`config.mk`:
```
export PLATFORM = asap7
export DESIGN_NAME = uart_tx_arbiter
export DESIGN_NICKNAME = d
export VERILOG_FILES = /design/src/rtl/uart_arb_pkg.sv /design/src/rtl/uart_tx_arbiter_rr_picker.sv /design/src/rtl/uart_tx_arbiter.sv
export SDC_FILE = /design/constraint.sdc
export NUM_CORES = 1
export LEC_CHECK = 0
export BUFFER_PORTS_ARGS = -buffer_cell BUFx2_ASAP7_75t_R
export CAP_MARGIN = 25
export CELL_PAD_IN_SITES_DETAIL_PLACEMENT = 2
export CELL_PAD_IN_SITES_GLOBAL_PLACEMENT = 2
export CORE_MARGIN = 1.5
export CORE_UTILIZATION = 35
export CORNER = BC
export DETAILED_ROUTE_END_ITERATION = 6
export HOLD_SLACK_MARGIN = 6.0
export MAX_ROUTING_LAYER = M5
export PLACE_DENSITY = 0.92
export RECOVER_POWER = 50
export SETUP_SLACK_MARGIN = 20.0
export SYNTH_ARGS = -nofsm -noshare
export SYNTH_HDL_FRONTEND = slang
export SYNTH_SLANG_ARGS = --single-unit
export TNS_END_PERCENT = 5
```
`constraint.sdc`:
```
# times in ps, capacitances in fF
create_clock -name clk -period 395 [get_ports clk]
set_clock_uncertainty 10 [all_clocks]
set_input_delay 19.75 -clock clk [delete_from_list [all_inputs] [get_ports clk]]
set_output_delay 19.75 -clock clk [all_outputs]
set_load 0.5 [all_outputs]
```
`src/rtl/uart_arb_pkg.sv`:
```
// Shared types and helpers for the UART transmit arbiter.
package uart_arb_pkg;

    typedef enum logic [2:0] {
        IDLE,
        TAG_START,
        START,
        WAIT_ACK,
        WAIT_DONE
    } arb_state_t;

    // Tag byte sent ahead of a packet is TAG_BASE | owner index.
    localparam logic [7:0] TAG_BASE = 8'hA0;

    // Index width that never collapses to zero bits.
    function automatic int idx_w(input int n);
        return ($clog2(n) < 1) ? 1 : $clog2(n);
    endfunction

endpackage

```
`src/rtl/uart_tx_arbiter_rr_picker.sv`:
```
// Round-robin picker: rotate requests so ptr sits at bit 0, take the lowest
// set bit, then rotate the winner back into absolute position.
module rr_picker
    import uart_arb_pkg::*;
#(
    parameter int NUM_REQ = 4,
    parameter int IW      = idx_w(NUM_REQ)
) (
    input  logic [NUM_REQ-1:0] req,
    input  logic [IW-1:0]      ptr,
    output logic [NUM_REQ-1:0] gnt,
    output logic [IW-1:0]      gnt_idx,
    output logic               any
);

    logic [NUM_REQ-1:0] rot;
    logic [IW-1:0]      off;
    logic [IW:0]        sum;

    // Rotate, priority-encode from the bottom, rotate back (modulo NUM_REQ).
    always_comb begin
        rot = NUM_REQ'({req, req} >> ptr);
        off = '0;
        any = 1'b0;
        for (int i = NUM_REQ - 1; i >= 0; i--) begin
            if (rot[i]) begin
                off = IW'(i);
                any = 1'b1;
            end
        end
        sum = {1'b0, ptr} + {1'b0, off};
        if (sum >= (IW+1)'(NUM_REQ)) sum = sum - (IW+1)'(NUM_REQ);
        gnt_idx = sum[IW-1:0];
        gnt     = any ? (NUM_REQ'(1) << gnt_idx) : '0;
    end

endmodule

```
`src/rtl/uart_tx_arbiter.sv`:
```
// Round-robin sharing of one UART transmitter among NUM_REQ byte streams.
// A requester owns the transmitter for a whole packet (until in_last).
// Optional feature macro UART_ARB_TAG_EN: prefix each packet with a tag byte
// TAG_BASE | owner index.
module uart_tx_arbiter
    import uart_arb_pkg::*;
#(
    parameter int NUM_REQ     = 4,
    parameter int ACK_TIMEOUT = 64
) (
    input  logic                        clk,
    input  logic                        rst,
    input  logic [NUM_REQ-1:0]          in_valid,
    input  logic [8*NUM_REQ-1:0]        in_data,
    input  logic [NUM_REQ-1:0]          in_last,
    output logic [NUM_REQ-1:0]          in_ready,
    output logic                        tx_start,
    output logic [7:0]                  tx_data,
    input  logic                        tx_busy,
    output logic [idx_w(NUM_REQ)-1:0]   grant,
    output logic                        locked,
    output logic                        err_timeout
);

    localparam int IW = idx_w(NUM_REQ);
    localparam int CW = $clog2(ACK_TIMEOUT + 1);
`ifdef UART_ARB_TAG_EN
    localparam bit TAG_EN = 1'b1;
`else
    localparam bit TAG_EN = 1'b0;
`endif

    arb_state_t         state_q, state_d;
    logic [IW-1:0]      ptr_q, grant_q, acc_idx, pick_idx;
    logic [NUM_REQ-1:0] pick_gnt;
    logic               pick_any, locked_q, last_q;
    logic [7:0]         byte_q, tx_data_q, in_byte;
    logic [CW-1:0]      cnt_q;
    logic               accept, xfer_done, tag_phase;

    rr_picker #(.NUM_REQ(NUM_REQ), .IW(IW)) u_pick (
        .req     (in_valid),
        .ptr     (ptr_q),
        .gnt     (pick_gnt),
        .gnt_idx (pick_idx),
        .any     (pick_any)
    );

    assign in_byte     = in_data[{acc_idx, 3'b000} +: 8];
    assign tx_start    = (state_q == START) || (state_q == TAG_START);
    assign tx_data     = tx_data_q;
    assign grant       = grant_q;
    assign locked      = locked_q;

    // State register.
    always_ff @(posedge clk) begin
        if (rst) state_q <= IDLE;
        else     state_q <= state_d;
    end

    // Next state, accept strobe and handshake decode.
    always_comb begin
        state_d     = state_q;
        in_ready    = '0;
        accept      = 1'b0;
        xfer_done   = 1'b0;
        err_timeout = 1'b0;
        acc_idx     = locked_q ? grant_q : pick_idx;
        case (state_q)
            IDLE: begin
                // While locked only the owner may offer its next byte.
                accept = locked_q ? in_valid[grant_q] : pick_any;
                if (rst) accept = 1'b0;
                if (accept) begin
                    in_ready = locked_q ? (NUM_REQ'(1) << grant_q) : pick_gnt;
                    state_d  = (TAG_EN && !locked_q) ? TAG_START : START;
                end
            end
            TAG_START, START: state_d = WAIT_ACK;
            WAIT_ACK: begin
                if (tx_busy) state_d = WAIT_DONE;
                else if (cnt_q == CW'(ACK_TIMEOUT)) begin
                    // No ack: report it and treat the byte as sent.
                    err_timeout = 1'b1;
                    xfer_done   = 1'b1;
                end
            end
            WAIT_DONE: xfer_done = !tx_busy;
            default:   state_d = IDLE;
        endcase
        if (xfer_done) state_d = tag_phase ? START : IDLE;
    end

`ifdef UART_ARB_TAG_EN
    logic tag_q;
    // Tag phase: set on a fresh grant, cleared once the tag byte is out.
    always_ff @(posedge clk) begin
        if (rst)            tag_q <= 1'b0;
        else if (accept)    tag_q <= !locked_q;
        else if (xfer_done) tag_q <= 1'b0;
    end
    assign tag_phase = tag_q;
`else
    assign tag_phase = 1'b0;
`endif

    // Datapath: byte capture, ownership, fairness pointer and ack timer.
    always_ff @(posedge clk) begin
        if (rst) begin
            ptr_q     <= '0;
            grant_q   <= '0;
            locked_q  <= 1'b0;
            byte_q    <= 8'h00;
            last_q    <= 1'b0;
            tx_data_q <= 8'h00;
            cnt_q     <= '0;
        end else begin
            if (accept) begin
                byte_q    <= in_byte;
                last_q    <= in_last[acc_idx];
                grant_q   <= acc_idx;
                locked_q  <= 1'b1;
                tx_data_q <= (TAG_EN && !locked_q) ? (TAG_BASE | 8'(acc_idx)) : in_byte;
            end
            if (tx_start)                  cnt_q <= CW'(1);
            else if (state_q == WAIT_ACK)  cnt_q <= cnt_q + CW'(1);
            // After the tag byte, the held data byte goes out next.
            if (xfer_done && tag_phase) tx_data_q <= byte_q;
            // Pointer only moves at packet end, to just past the owner.
            if (xfer_done && !tag_phase && last_q) begin
                locked_q <= 1'b0;
                ptr_q    <= (grant_q == IW'(NUM_REQ - 1)) ? '0 : grant_q + IW'(1);
            end
        end
    end

endmodule

```
==> metrics.csv, run 1 <==
metric;value;unit
combinational fraction of design power;50.8;%
port bufs;59;
M4 routed WL;125;um
crit end category;output port;
area grow syn2layout;26.0;%
CTS H-tree depth;1;
Worst Hold Class;input pin to flip-flop;
Psw;0.148;mW
Seq cells post-synth;24;
final setup fails;0;
Clock Tree Root;BUFx2;
DR WL/cell;2.55;um
Power Density;12700;nW/um2
WL M3;431;um
GP Congestion;0.564;
Synthesized Nets;251;
Vias;2372;
Slew Viols, Final;0;
Max FO, Critical Path;13;
Remaining DRCs;0;
commonest non-fill, non-tap cell in the layout;BUFx2;
clock tree buffer depth;2;
Slew HR;69.4;%
Vias/cell;6.94;
number of DRC markers in iteration 0;97;
switching share of power;35.8;%
TritonCTS Buffers;3;
remaining antenna violation count;0;
Post-Syn Area;25.6;um2
Worst Reg-to-Reg Cells;7;
P_leak;19.6;nW
final hold vios;0;
pin slew with the least headroom to its limit;98.1;ps
vias in the first global route;2420;
CTS Hold Bufs;22;
VDD IR max;1.82;mV
Resized Gates After CTS;0;
Boundary Pins;60;
Die Area;134;um2
Final Critical Period;286;ps
die height;11.6;um
Global Route Usage Sum;10.3;%
RSZ-0062 raised after global routing;false;
Critical Path RT;365;ps
Post-Syn Area per Cell;0.123;um2
Core ar.;71.4;um2
row cnt;31;
post-CTS setup buffers;0;
Setup Crit Path Kind;flip-flop to output port;
synth unique cells;39;
first-pass GRT wire length;1.34;mm
DP HPWL;561;um
clock sink count;24;
WHS;10.4;ps
status;finished, final reports clean;
Initial Utilization;35.9;%
drt first pass iters;4;
CP arrival;256;ps
CTS tree;done;
wl on M2;283;um
Power Internal;0.264;mW
Die X;11.6;um
Pwr Total;0.412;mW
Routed WL;873;um
diode count;0;
max-cap violation count;0;
Max Fclk;3500;MHz
Final period util;72.4;%
GR Overflow Total;0;
power share of the clock group;11.4;%
Setup Total Neg Slack;0;ps
sequential group share of total power;37.8;%
Critical Path Source Type;flip-flop;
latest clock arrival within the worst-skew pair;39;ps
Mapped Cells;208;
pin count of the biggest net entering global routing;20;
commonest cells after routing, fill and taps aside;85 x BUFx2, 29 x AND2x2, 24 x DFFHQNx1;
sequential share of the synthesized area;27.3;%
WHS Path Cells;4;
clock-pin slew on the worst setup and hold paths;32;ps
Synth Warn #;1;
ratio of cells with drive above 1 in the final layout;53.6;%
Net count, final;324;
==> layout make-up <==
type	instances	area, um2
Sequential cell	24	7.00
Clock buffer	4	0.335
Inverter	21	0.933
Timing Repair Buffer	82	5.98
Fill cell	499	39.1
Tap cell	62	1.81
Multi-Input combinational cell	149	16.3
==> per-layer routing <==
metal  share of wire, %  vias up  global-route usage, %
M1                    -      901                      -
M2                   32     1246                   14.3
M3                   49      194                   16.9
M4                   14       31                   4.67
M5                  3.7        0                   2.81
M6                    0        0                      -
M7                    0        -                      -
==> power groups by stage <==
stage / Combinational (mW) / Sequential [mW] / Clock (mW)
2_1_floorplan: 0.152 / 0.149 / 0
3_3_place_gp: 0.179 / 0.157 / 0
3_5_place_dp: 0.182 / 0.158 / 0
4_1_cts: 0.202 / 0.154 / 0.0470
5_1_grt: 0.219 / 0.158 / 0.0491
6_report: 0.209 / 0.156 / 0.0468
==> metrics by stage <==
step / util (%) / instances / instance area [um2] / setup WS [ps]
floorplan: - / 208 / 25.6 / 182
global placement: 42.5 / 315 / 30.3 / 154
detailed placement: 42.5 / 315 / 30.3 / 149
CTS: 45.2 / 341 / 32.3 / 118
global route: 45.3 / 342 / 32.3 / 103
finish: 45.3 / 342 / 32.3 / 109
==> worst paths after layout <==
| kind | startpoint | end | slack [ps] |
|---|---|---|---|
| setup / recovery | locked$_SDFFE_PP0P_ | in_ready[0] | 109 |
| setup reg to reg | locked$_SDFFE_PP0P_ | tx_data[6]$_SDFFE_PP0P_ | 124 |
| hold reg to reg | cnt_q[1]$_SDFFE_PP0P_ | cnt_q[1]$_SDFFE_PP0P_ | 41 |
| hold / removal | in_data[15] | tx_data[7]$_SDFFE_PP0P_ | 10 |
==> registers in the layout (all words and copies together), names as in the netlist <==
name     cells
ptr_q        2
grant        2
state_q      3
last_q       1
locked       1
tx_data      8
cnt_q        7
==> cells in the mapped netlist <==
| library cell | n | share of area [%] |
|---|---|---|
| BUFx12f | 1 | 1.0 |
| AND5x1 | 3 | 1.4 |
| NAND2x1 | 13 | 4.4 |
| AO32x1 | 2 | 0.91 |
| AND3x1 | 10 | 3.4 |
| BUFx2 | 6 | 1.7 |
| XNOR2x1 | 1 | 0.68 |
| AND4x1 | 2 | 0.80 |
| OA33x2 | 2 | 1.1 |
| NOR2x1 | 7 | 2.4 |
| XOR2x2 | 2 | 1.3 |
| OA211x2 | 4 | 1.8 |
| INVx2 | 2 | 0.45 |
| AOI22x1 | 4 | 2.3 |
| INVx1 | 19 | 3.2 |
| AO21x2 | 1 | 0.40 |
| AOI21x1 | 3 | 1.4 |
| NAND3x2 | 1 | 1.1 |
| AND2x4 | 1 | 0.57 |
| AO33x2 | 1 | 0.57 |
| AND4x2 | 1 | 0.45 |
| AND2x2 | 29 | 9.9 |
| OA22x2 | 1 | 0.57 |
| BUFx6f | 2 | 1.1 |
| AOI221x1 | 1 | 0.80 |
| OA21x2 | 1 | 0.40 |
| AO21x1 | 10 | 3.4 |
| AO221x2 | 1 | 0.63 |
| OR3x1 | 6 | 2.0 |
| OR2x2 | 6 | 2.0 |
| OAI21x1 | 3 | 1.4 |
| OA222x2 | 2 | 1.4 |
| BUFx3 | 5 | 1.7 |
| DFFHQNx1 | 24 | 27 |
| OR4x1 | 2 | 0.80 |
| AND3x2 | 9 | 3.6 |
| OR5x1 | 1 | 0.45 |
| AO31x2 | 1 | 0.91 |
| AO221x1 | 18 | 10 |
==> cells by family (layout without fill, tap and decap cells) <==
kind of cell / Yosys count / in the layout / synth area share, %
XOR/XNOR: 3 / 3 / 1.93
flip-flops: 24 / 24 / 27.3
AO/OA/AOI/OAI: 55 / 55 / 28.1
AND/OR/NAND/NOR: 91 / 91 / 33.4
buffers and inverters: 35 / 107 / 9.27
==> worst max-delay path, stage by stage, from the launching register on <==
cell	delay [ps]
DFFHQNx1	67
INVx1	31
AND4x1	31
AO221x2	32
AND2x4	24
AND2x2	17
BUFx2	13
No activity file was read; power rests on OpenSTA's default activity.
==> run 2, diff against run 1 <==
Settings changed: CORE_UTILIZATION 35 to 32, PLACE_DENSITY 0.92 to 0.86.
Clock period 395 ps to 290 ps, I/O delays scaled along.
==> metrics.csv, run 2 (synthesis results as in run 1) <==
metric;value;unit
status;finished, final reports clean;
slowest stage cell on the critical path;DFFHQNx1;
max reg flops;8;
Power Density;16500;nW/um2
area grow syn2layout;34.4;%
Max FO, Critical Path;10;
Vias/cell;6.93;
Vias;2585;
combinational fraction of design power;52.9;%
Routed WL;958;um
Critical Path RT;321;ps
Slew HR;69.6;%
Max Fclk;3740;MHz
Clock Tree Root;BUFx2;
Setup Total Neg Slack;0;ps
sequential group share of total power;36.8;%
Die X;12.0;um
Global Route Usage Sum;10.8;%
Filler cells;537;
drt first pass iters;4;
Psw;0.207;mW
Core ar.;77.0;um2
final hold vios;0;
power share of the clock group;10.3;%
VDD IR max;3.27;mV
CP arrival;299;ps
Worst Hold Class;input pin to flip-flop;
number of DRC markers in iteration 0;86;
Slew Viols, Final;0;
Initial Utilization;33.3;%
Power Internal;0.363;mW
Net count, final;353;
Critical Path, Cell by Cell;BUFx2 -> NOR2x1 -> AND3x1 -> AOI221x1 -> OR3x1 -> AO221x1 -> BUFx2 -> AND3x2 -> BUFx2;
Setup Crit Path Kind;flip-flop to flip-flop;
Final period util;92.2;%
Die Area;143;um2
diode count;0;
crit-path max cell delay;47;ps
dpl ws;60.7;ps
clock tree buffer depth;2;
switching share of power;36.3;%
vias in the first global route;2566;
Top delay family on crit path;simple AND/OR/NAND/NOR gates;
TritonCTS Buffers;3;
P_leak;21.3;nW
row cnt;32;
Remaining DRCs;0;
crit end category;flip-flop;
latest clock arrival within the worst-skew pair;40;ps
pin slew with the least headroom to its limit;97.2;ps
first-pass GRT wire length;1.45;mm
final setup fails;0;
Boundary Pins;60;
Finished Layout Cells;373;
Setup WS post-layout;22.6;ps
Worst path most repeated cell;BUFx2;
GR Overflow Total;0;
remaining antenna violation count;0;
CTS H-tree depth;1;
max-cap violation count;0;
RSZ-0062 raised after global routing;false;
commonest cells after routing, fill and taps aside;113 x BUFx2, 29 x AND2x2, 24 x DFFHQNx1;
crit path buf inv count;3;
Final Critical Period;267;ps
clock sink count;24;
pin count of the biggest net entering global routing;20;
commonest non-fill, non-tap cell in the layout;BUFx2;
DR WL/cell;2.57;um
port bufs;59;
placed cell count;319;
clock-pin slew on the worst setup and hold paths;31;ps
DP HPWL;556;um
CTS tree;done;
GP Congestion;0.622;
WHS;8.60;ps
ratio of cells with drive above 1 in the final layout;57.9;%
die height;12.0;um
Critical Path Source Type;flip-flop;
## run 2: cell types whose count changed in the layout (fill, tap and decap cells not counted), sizes merged
cell,before,now
INV,21,22
BUF,86,114
## run 2: power groups by stage
stage	sequential [mW]	clock, mW	combinational, mW
floorplan	0.203	0	0.207
global placement	0.211	0	0.251
detailed placement	0.212	0	0.253
CTS	0.207	0.0594	0.291
global route	0.212	0.0623	0.314
finish	0.210	0.0585	0.301
## run 2: final timing paths
path              slack (ps)                   from  cells past startpoint                      end
hold reg to reg           41  cnt_q[3]$_SDFFE_PP0P_                      2    cnt_q[3]$_SDFFE_PP0P_
hold / removal             9                tx_busy                      5  state_q[1]$_SDFFE_PP0P_
setup / recovery          23    locked$_SDFFE_PP0P_                      9  tx_data[7]$_SDFFE_PP0P_
setup reg to reg          23    locked$_SDFFE_PP0P_                      9  tx_data[7]$_SDFFE_PP0P_
## run 2: metal layers
layer | vias to the layer above | GRT usage, % | wire, um
M1 | 959 | - | -
M2 | 1437 | 18.0 | 379
M3 | 164 | 16.9 | 452
M4 | 25 | 3.41 | 95
M5 | 0 | 1.89 | 30
M6 | 0 | - | 0
M7 | - | - | 0
## run 2: worst min-delay path: cells and delay by family
kind | cells | cell delay [ps]
simple gates | 1 | 12
buf+inv | 3 | 36
compound gates | 1 | 6
## run 2: final cells by class
cell class	count	area [um2]	share of cell area, %
multi-input cells	149	16.3	47.2
repair buffers	111	8.11	23.5
flip-flops and latches	24	7.00	20.3
well taps	64	1.87	5.41
inverters	21	0.933	2.71
clock buffers	3	0.219	0.635
clock inverters	1	0.0729	0.212
## run 2: timing repair
item,in CTS,in global routing
hold buffers,49,1
gates resized for setup,0,1
setup buffers,0,0
endpoints found under the setup margin,0,4
endpoints found under the hold margin,18,2
## run 2: metrics by stage
step	power, mW	utilization, %	area (um2)
global placement	0.462	39.7	30.6
CTS	0.557	44.7	34.4
floorplan	0.410	-	25.6
global route	0.588	44.8	34.5
detailed placement	0.465	39.7	30.6
finish	0.570	44.8	34.5
==> run 3, diff against run 2 <==
Settings changed: CORE_UTILIZATION 32 to 30, HOLD_SLACK_MARGIN 6.0 to 8.0, PLACE_DENSITY 0.86 to 0.82.
==> metrics.csv, run 3 (synthesis results as in run 1) <==
metric;value;unit
Global Route Usage Sum;9.62;%
Power Density;16600;nW/um2
pin slew with the least headroom to its limit;95.4;ps
status;finished, final reports clean;
Worst Hold Class;input pin to flip-flop;
ratio of cells with drive above 1 in the final layout;58.4;%
Power Internal;0.369;mW
clock sink count;24;
P_leak;21.5;nW
Clock Tree Root;BUFx2;
diode count;0;
pin count of the biggest net entering global routing;20;
area grow syn2layout;35.1;%
Critical Path RT;266;ps
first-pass GRT wire length;1.41;mm
combinational fraction of design power;52.5;%
flop2flop setup slack;26;ps
Crit. Startpoint;locked$_SDFFE_PP0P_;
Final Critical Period;272;ps
switching share of power;35.7;%
Boundary Pins;60;
power share of the clock group;11.2;%
CTS H-tree depth;1;
M4 routed WL;100;um
worst reg2reg startpoint;locked$_SDFFE_PP0P_;
wl on M2;339;um
GR Overflow Total;0;
GP Congestion;0.567;
VDD IR max;2.88;mV
Setup Total Neg Slack;0;ps
Routed WL;909;um
clock tree buffer depth;2;
WHS;15.5;ps
commonest non-fill, non-tap cell in the layout;BUFx2;
RSZ-0062 raised after global routing;true;
CP arrival;248;ps
Core ar.;81.8;um2
row cnt;33;
Remaining DRCs;0;
DP HPWL;556;um
Slew Viols, Final;0;
clock-pin slew on the worst setup and hold paths;32;ps
Max Fclk;3670;MHz
die height;12.2;um
number of DRC markers in iteration 0;115;
Slew HR;70.2;%
commonest cells after routing, fill and taps aside;114 x BUFx2, 29 x AND2x2, 24 x DFFHQNx1;
TritonCTS Buffers;3;
vias in the first global route;2569;
Psw;0.205;mW
Die X;12.2;um
hold_sp;in_data[2];
Vias;2550;
sequential group share of total power;36.3;%
Net count, final;354;
remaining antenna violation count;0;
Critical Path Source Type;flip-flop;
Max FO, Critical Path;13;
Die Area;150;um2
Setup Crit Path Kind;flip-flop to output port;
crit end category;output port;
final setup fails;0;
max-cap violation count;0;
DR WL/cell;2.42;um
Vias/cell;6.78;
final hold vios;0;
latest clock arrival within the worst-skew pair;39;ps
WL M3;438;um
CTS tree;done;
port bufs;59;
Final period util;93.9;%
drt first pass iters;4;
post-CTS setup buffers;0;
Initial Utilization;31.4;%
max reg flops;8;
[run 3: changes by cell type in the layout (fill, tap and decap cells not counted), sizes merged]
cell,before,now
INV,22,21
BUF,114,116
[run 3: repair_timing]
item                                    4_1_cts  5_1_grt
gates resized for setup                       0        1
endpoints found under the setup margin        0        9
hold endpoints to repair                     18        1
hold buffers                                 50        1
[run 3: worst max-delay path, cell delays in order, from the launching register on]
cell      delay, ps
DFFHQNx1         43
BUFx2            27
INVx1            22
AND4x1           29
AO221x2          32
AND2x4           25
AND2x2           17
BUFx2            12
[run 3: final timing paths]
path,to,cells after the start
worst max-delay path,in_ready[0],7
worst min-delay path,tx_data[2]$_SDFFE_PP0P_,5
worst max register to register,tx_data[1]$_SDFFE_PP0P_,9
worst min register to register,cnt_q[3]$_SDFFE_PP0P_,2
[run 3: layout make-up]
type | count | area (um2)
Fill cell | 562 | 47.1
Multi-Input combinational cell | 149 | 16.3
Timing Repair Buffer | 112 | 8.18
Sequential cell | 24 | 7.00
Tap cell | 66 | 1.92
Inverter | 21 | 0.933
Clock buffer | 4 | 0.335
[run 3: metrics by stage]
stage	cells	worst slack, ps	instance area [um2]	utilization [%]	power (mW)
after floorplan	208	77.1	25.6	-	0.410
after global placement	321	57.8	30.6	37.4	0.462
after detailed placement	321	57.0	30.6	37.4	0.464
after CTS	375	30.0	34.6	42.3	0.561
after global routing	376	11.0	34.7	42.4	0.593
final	376	17.6	34.7	42.4	0.574
[run 3: per-layer routing]
metal  part of all wire, %  global-route usage (%)
M6                       0                       -
M7                       0                       -
M2                      37                    15.0
M3                      48                    15.2
M4                      11                    3.62
M5                     3.3                    2.11
[run 3: power by group through the flow]
stage	Sequential [mW]	Clock, mW	Combinational, mW
finish	0.208	0.0641	0.301
global route	0.210	0.0681	0.315
CTS	0.206	0.0635	0.291
detailed placement	0.211	0	0.253
global placement	0.211	0	0.251
floorplan	0.203	0	0.207
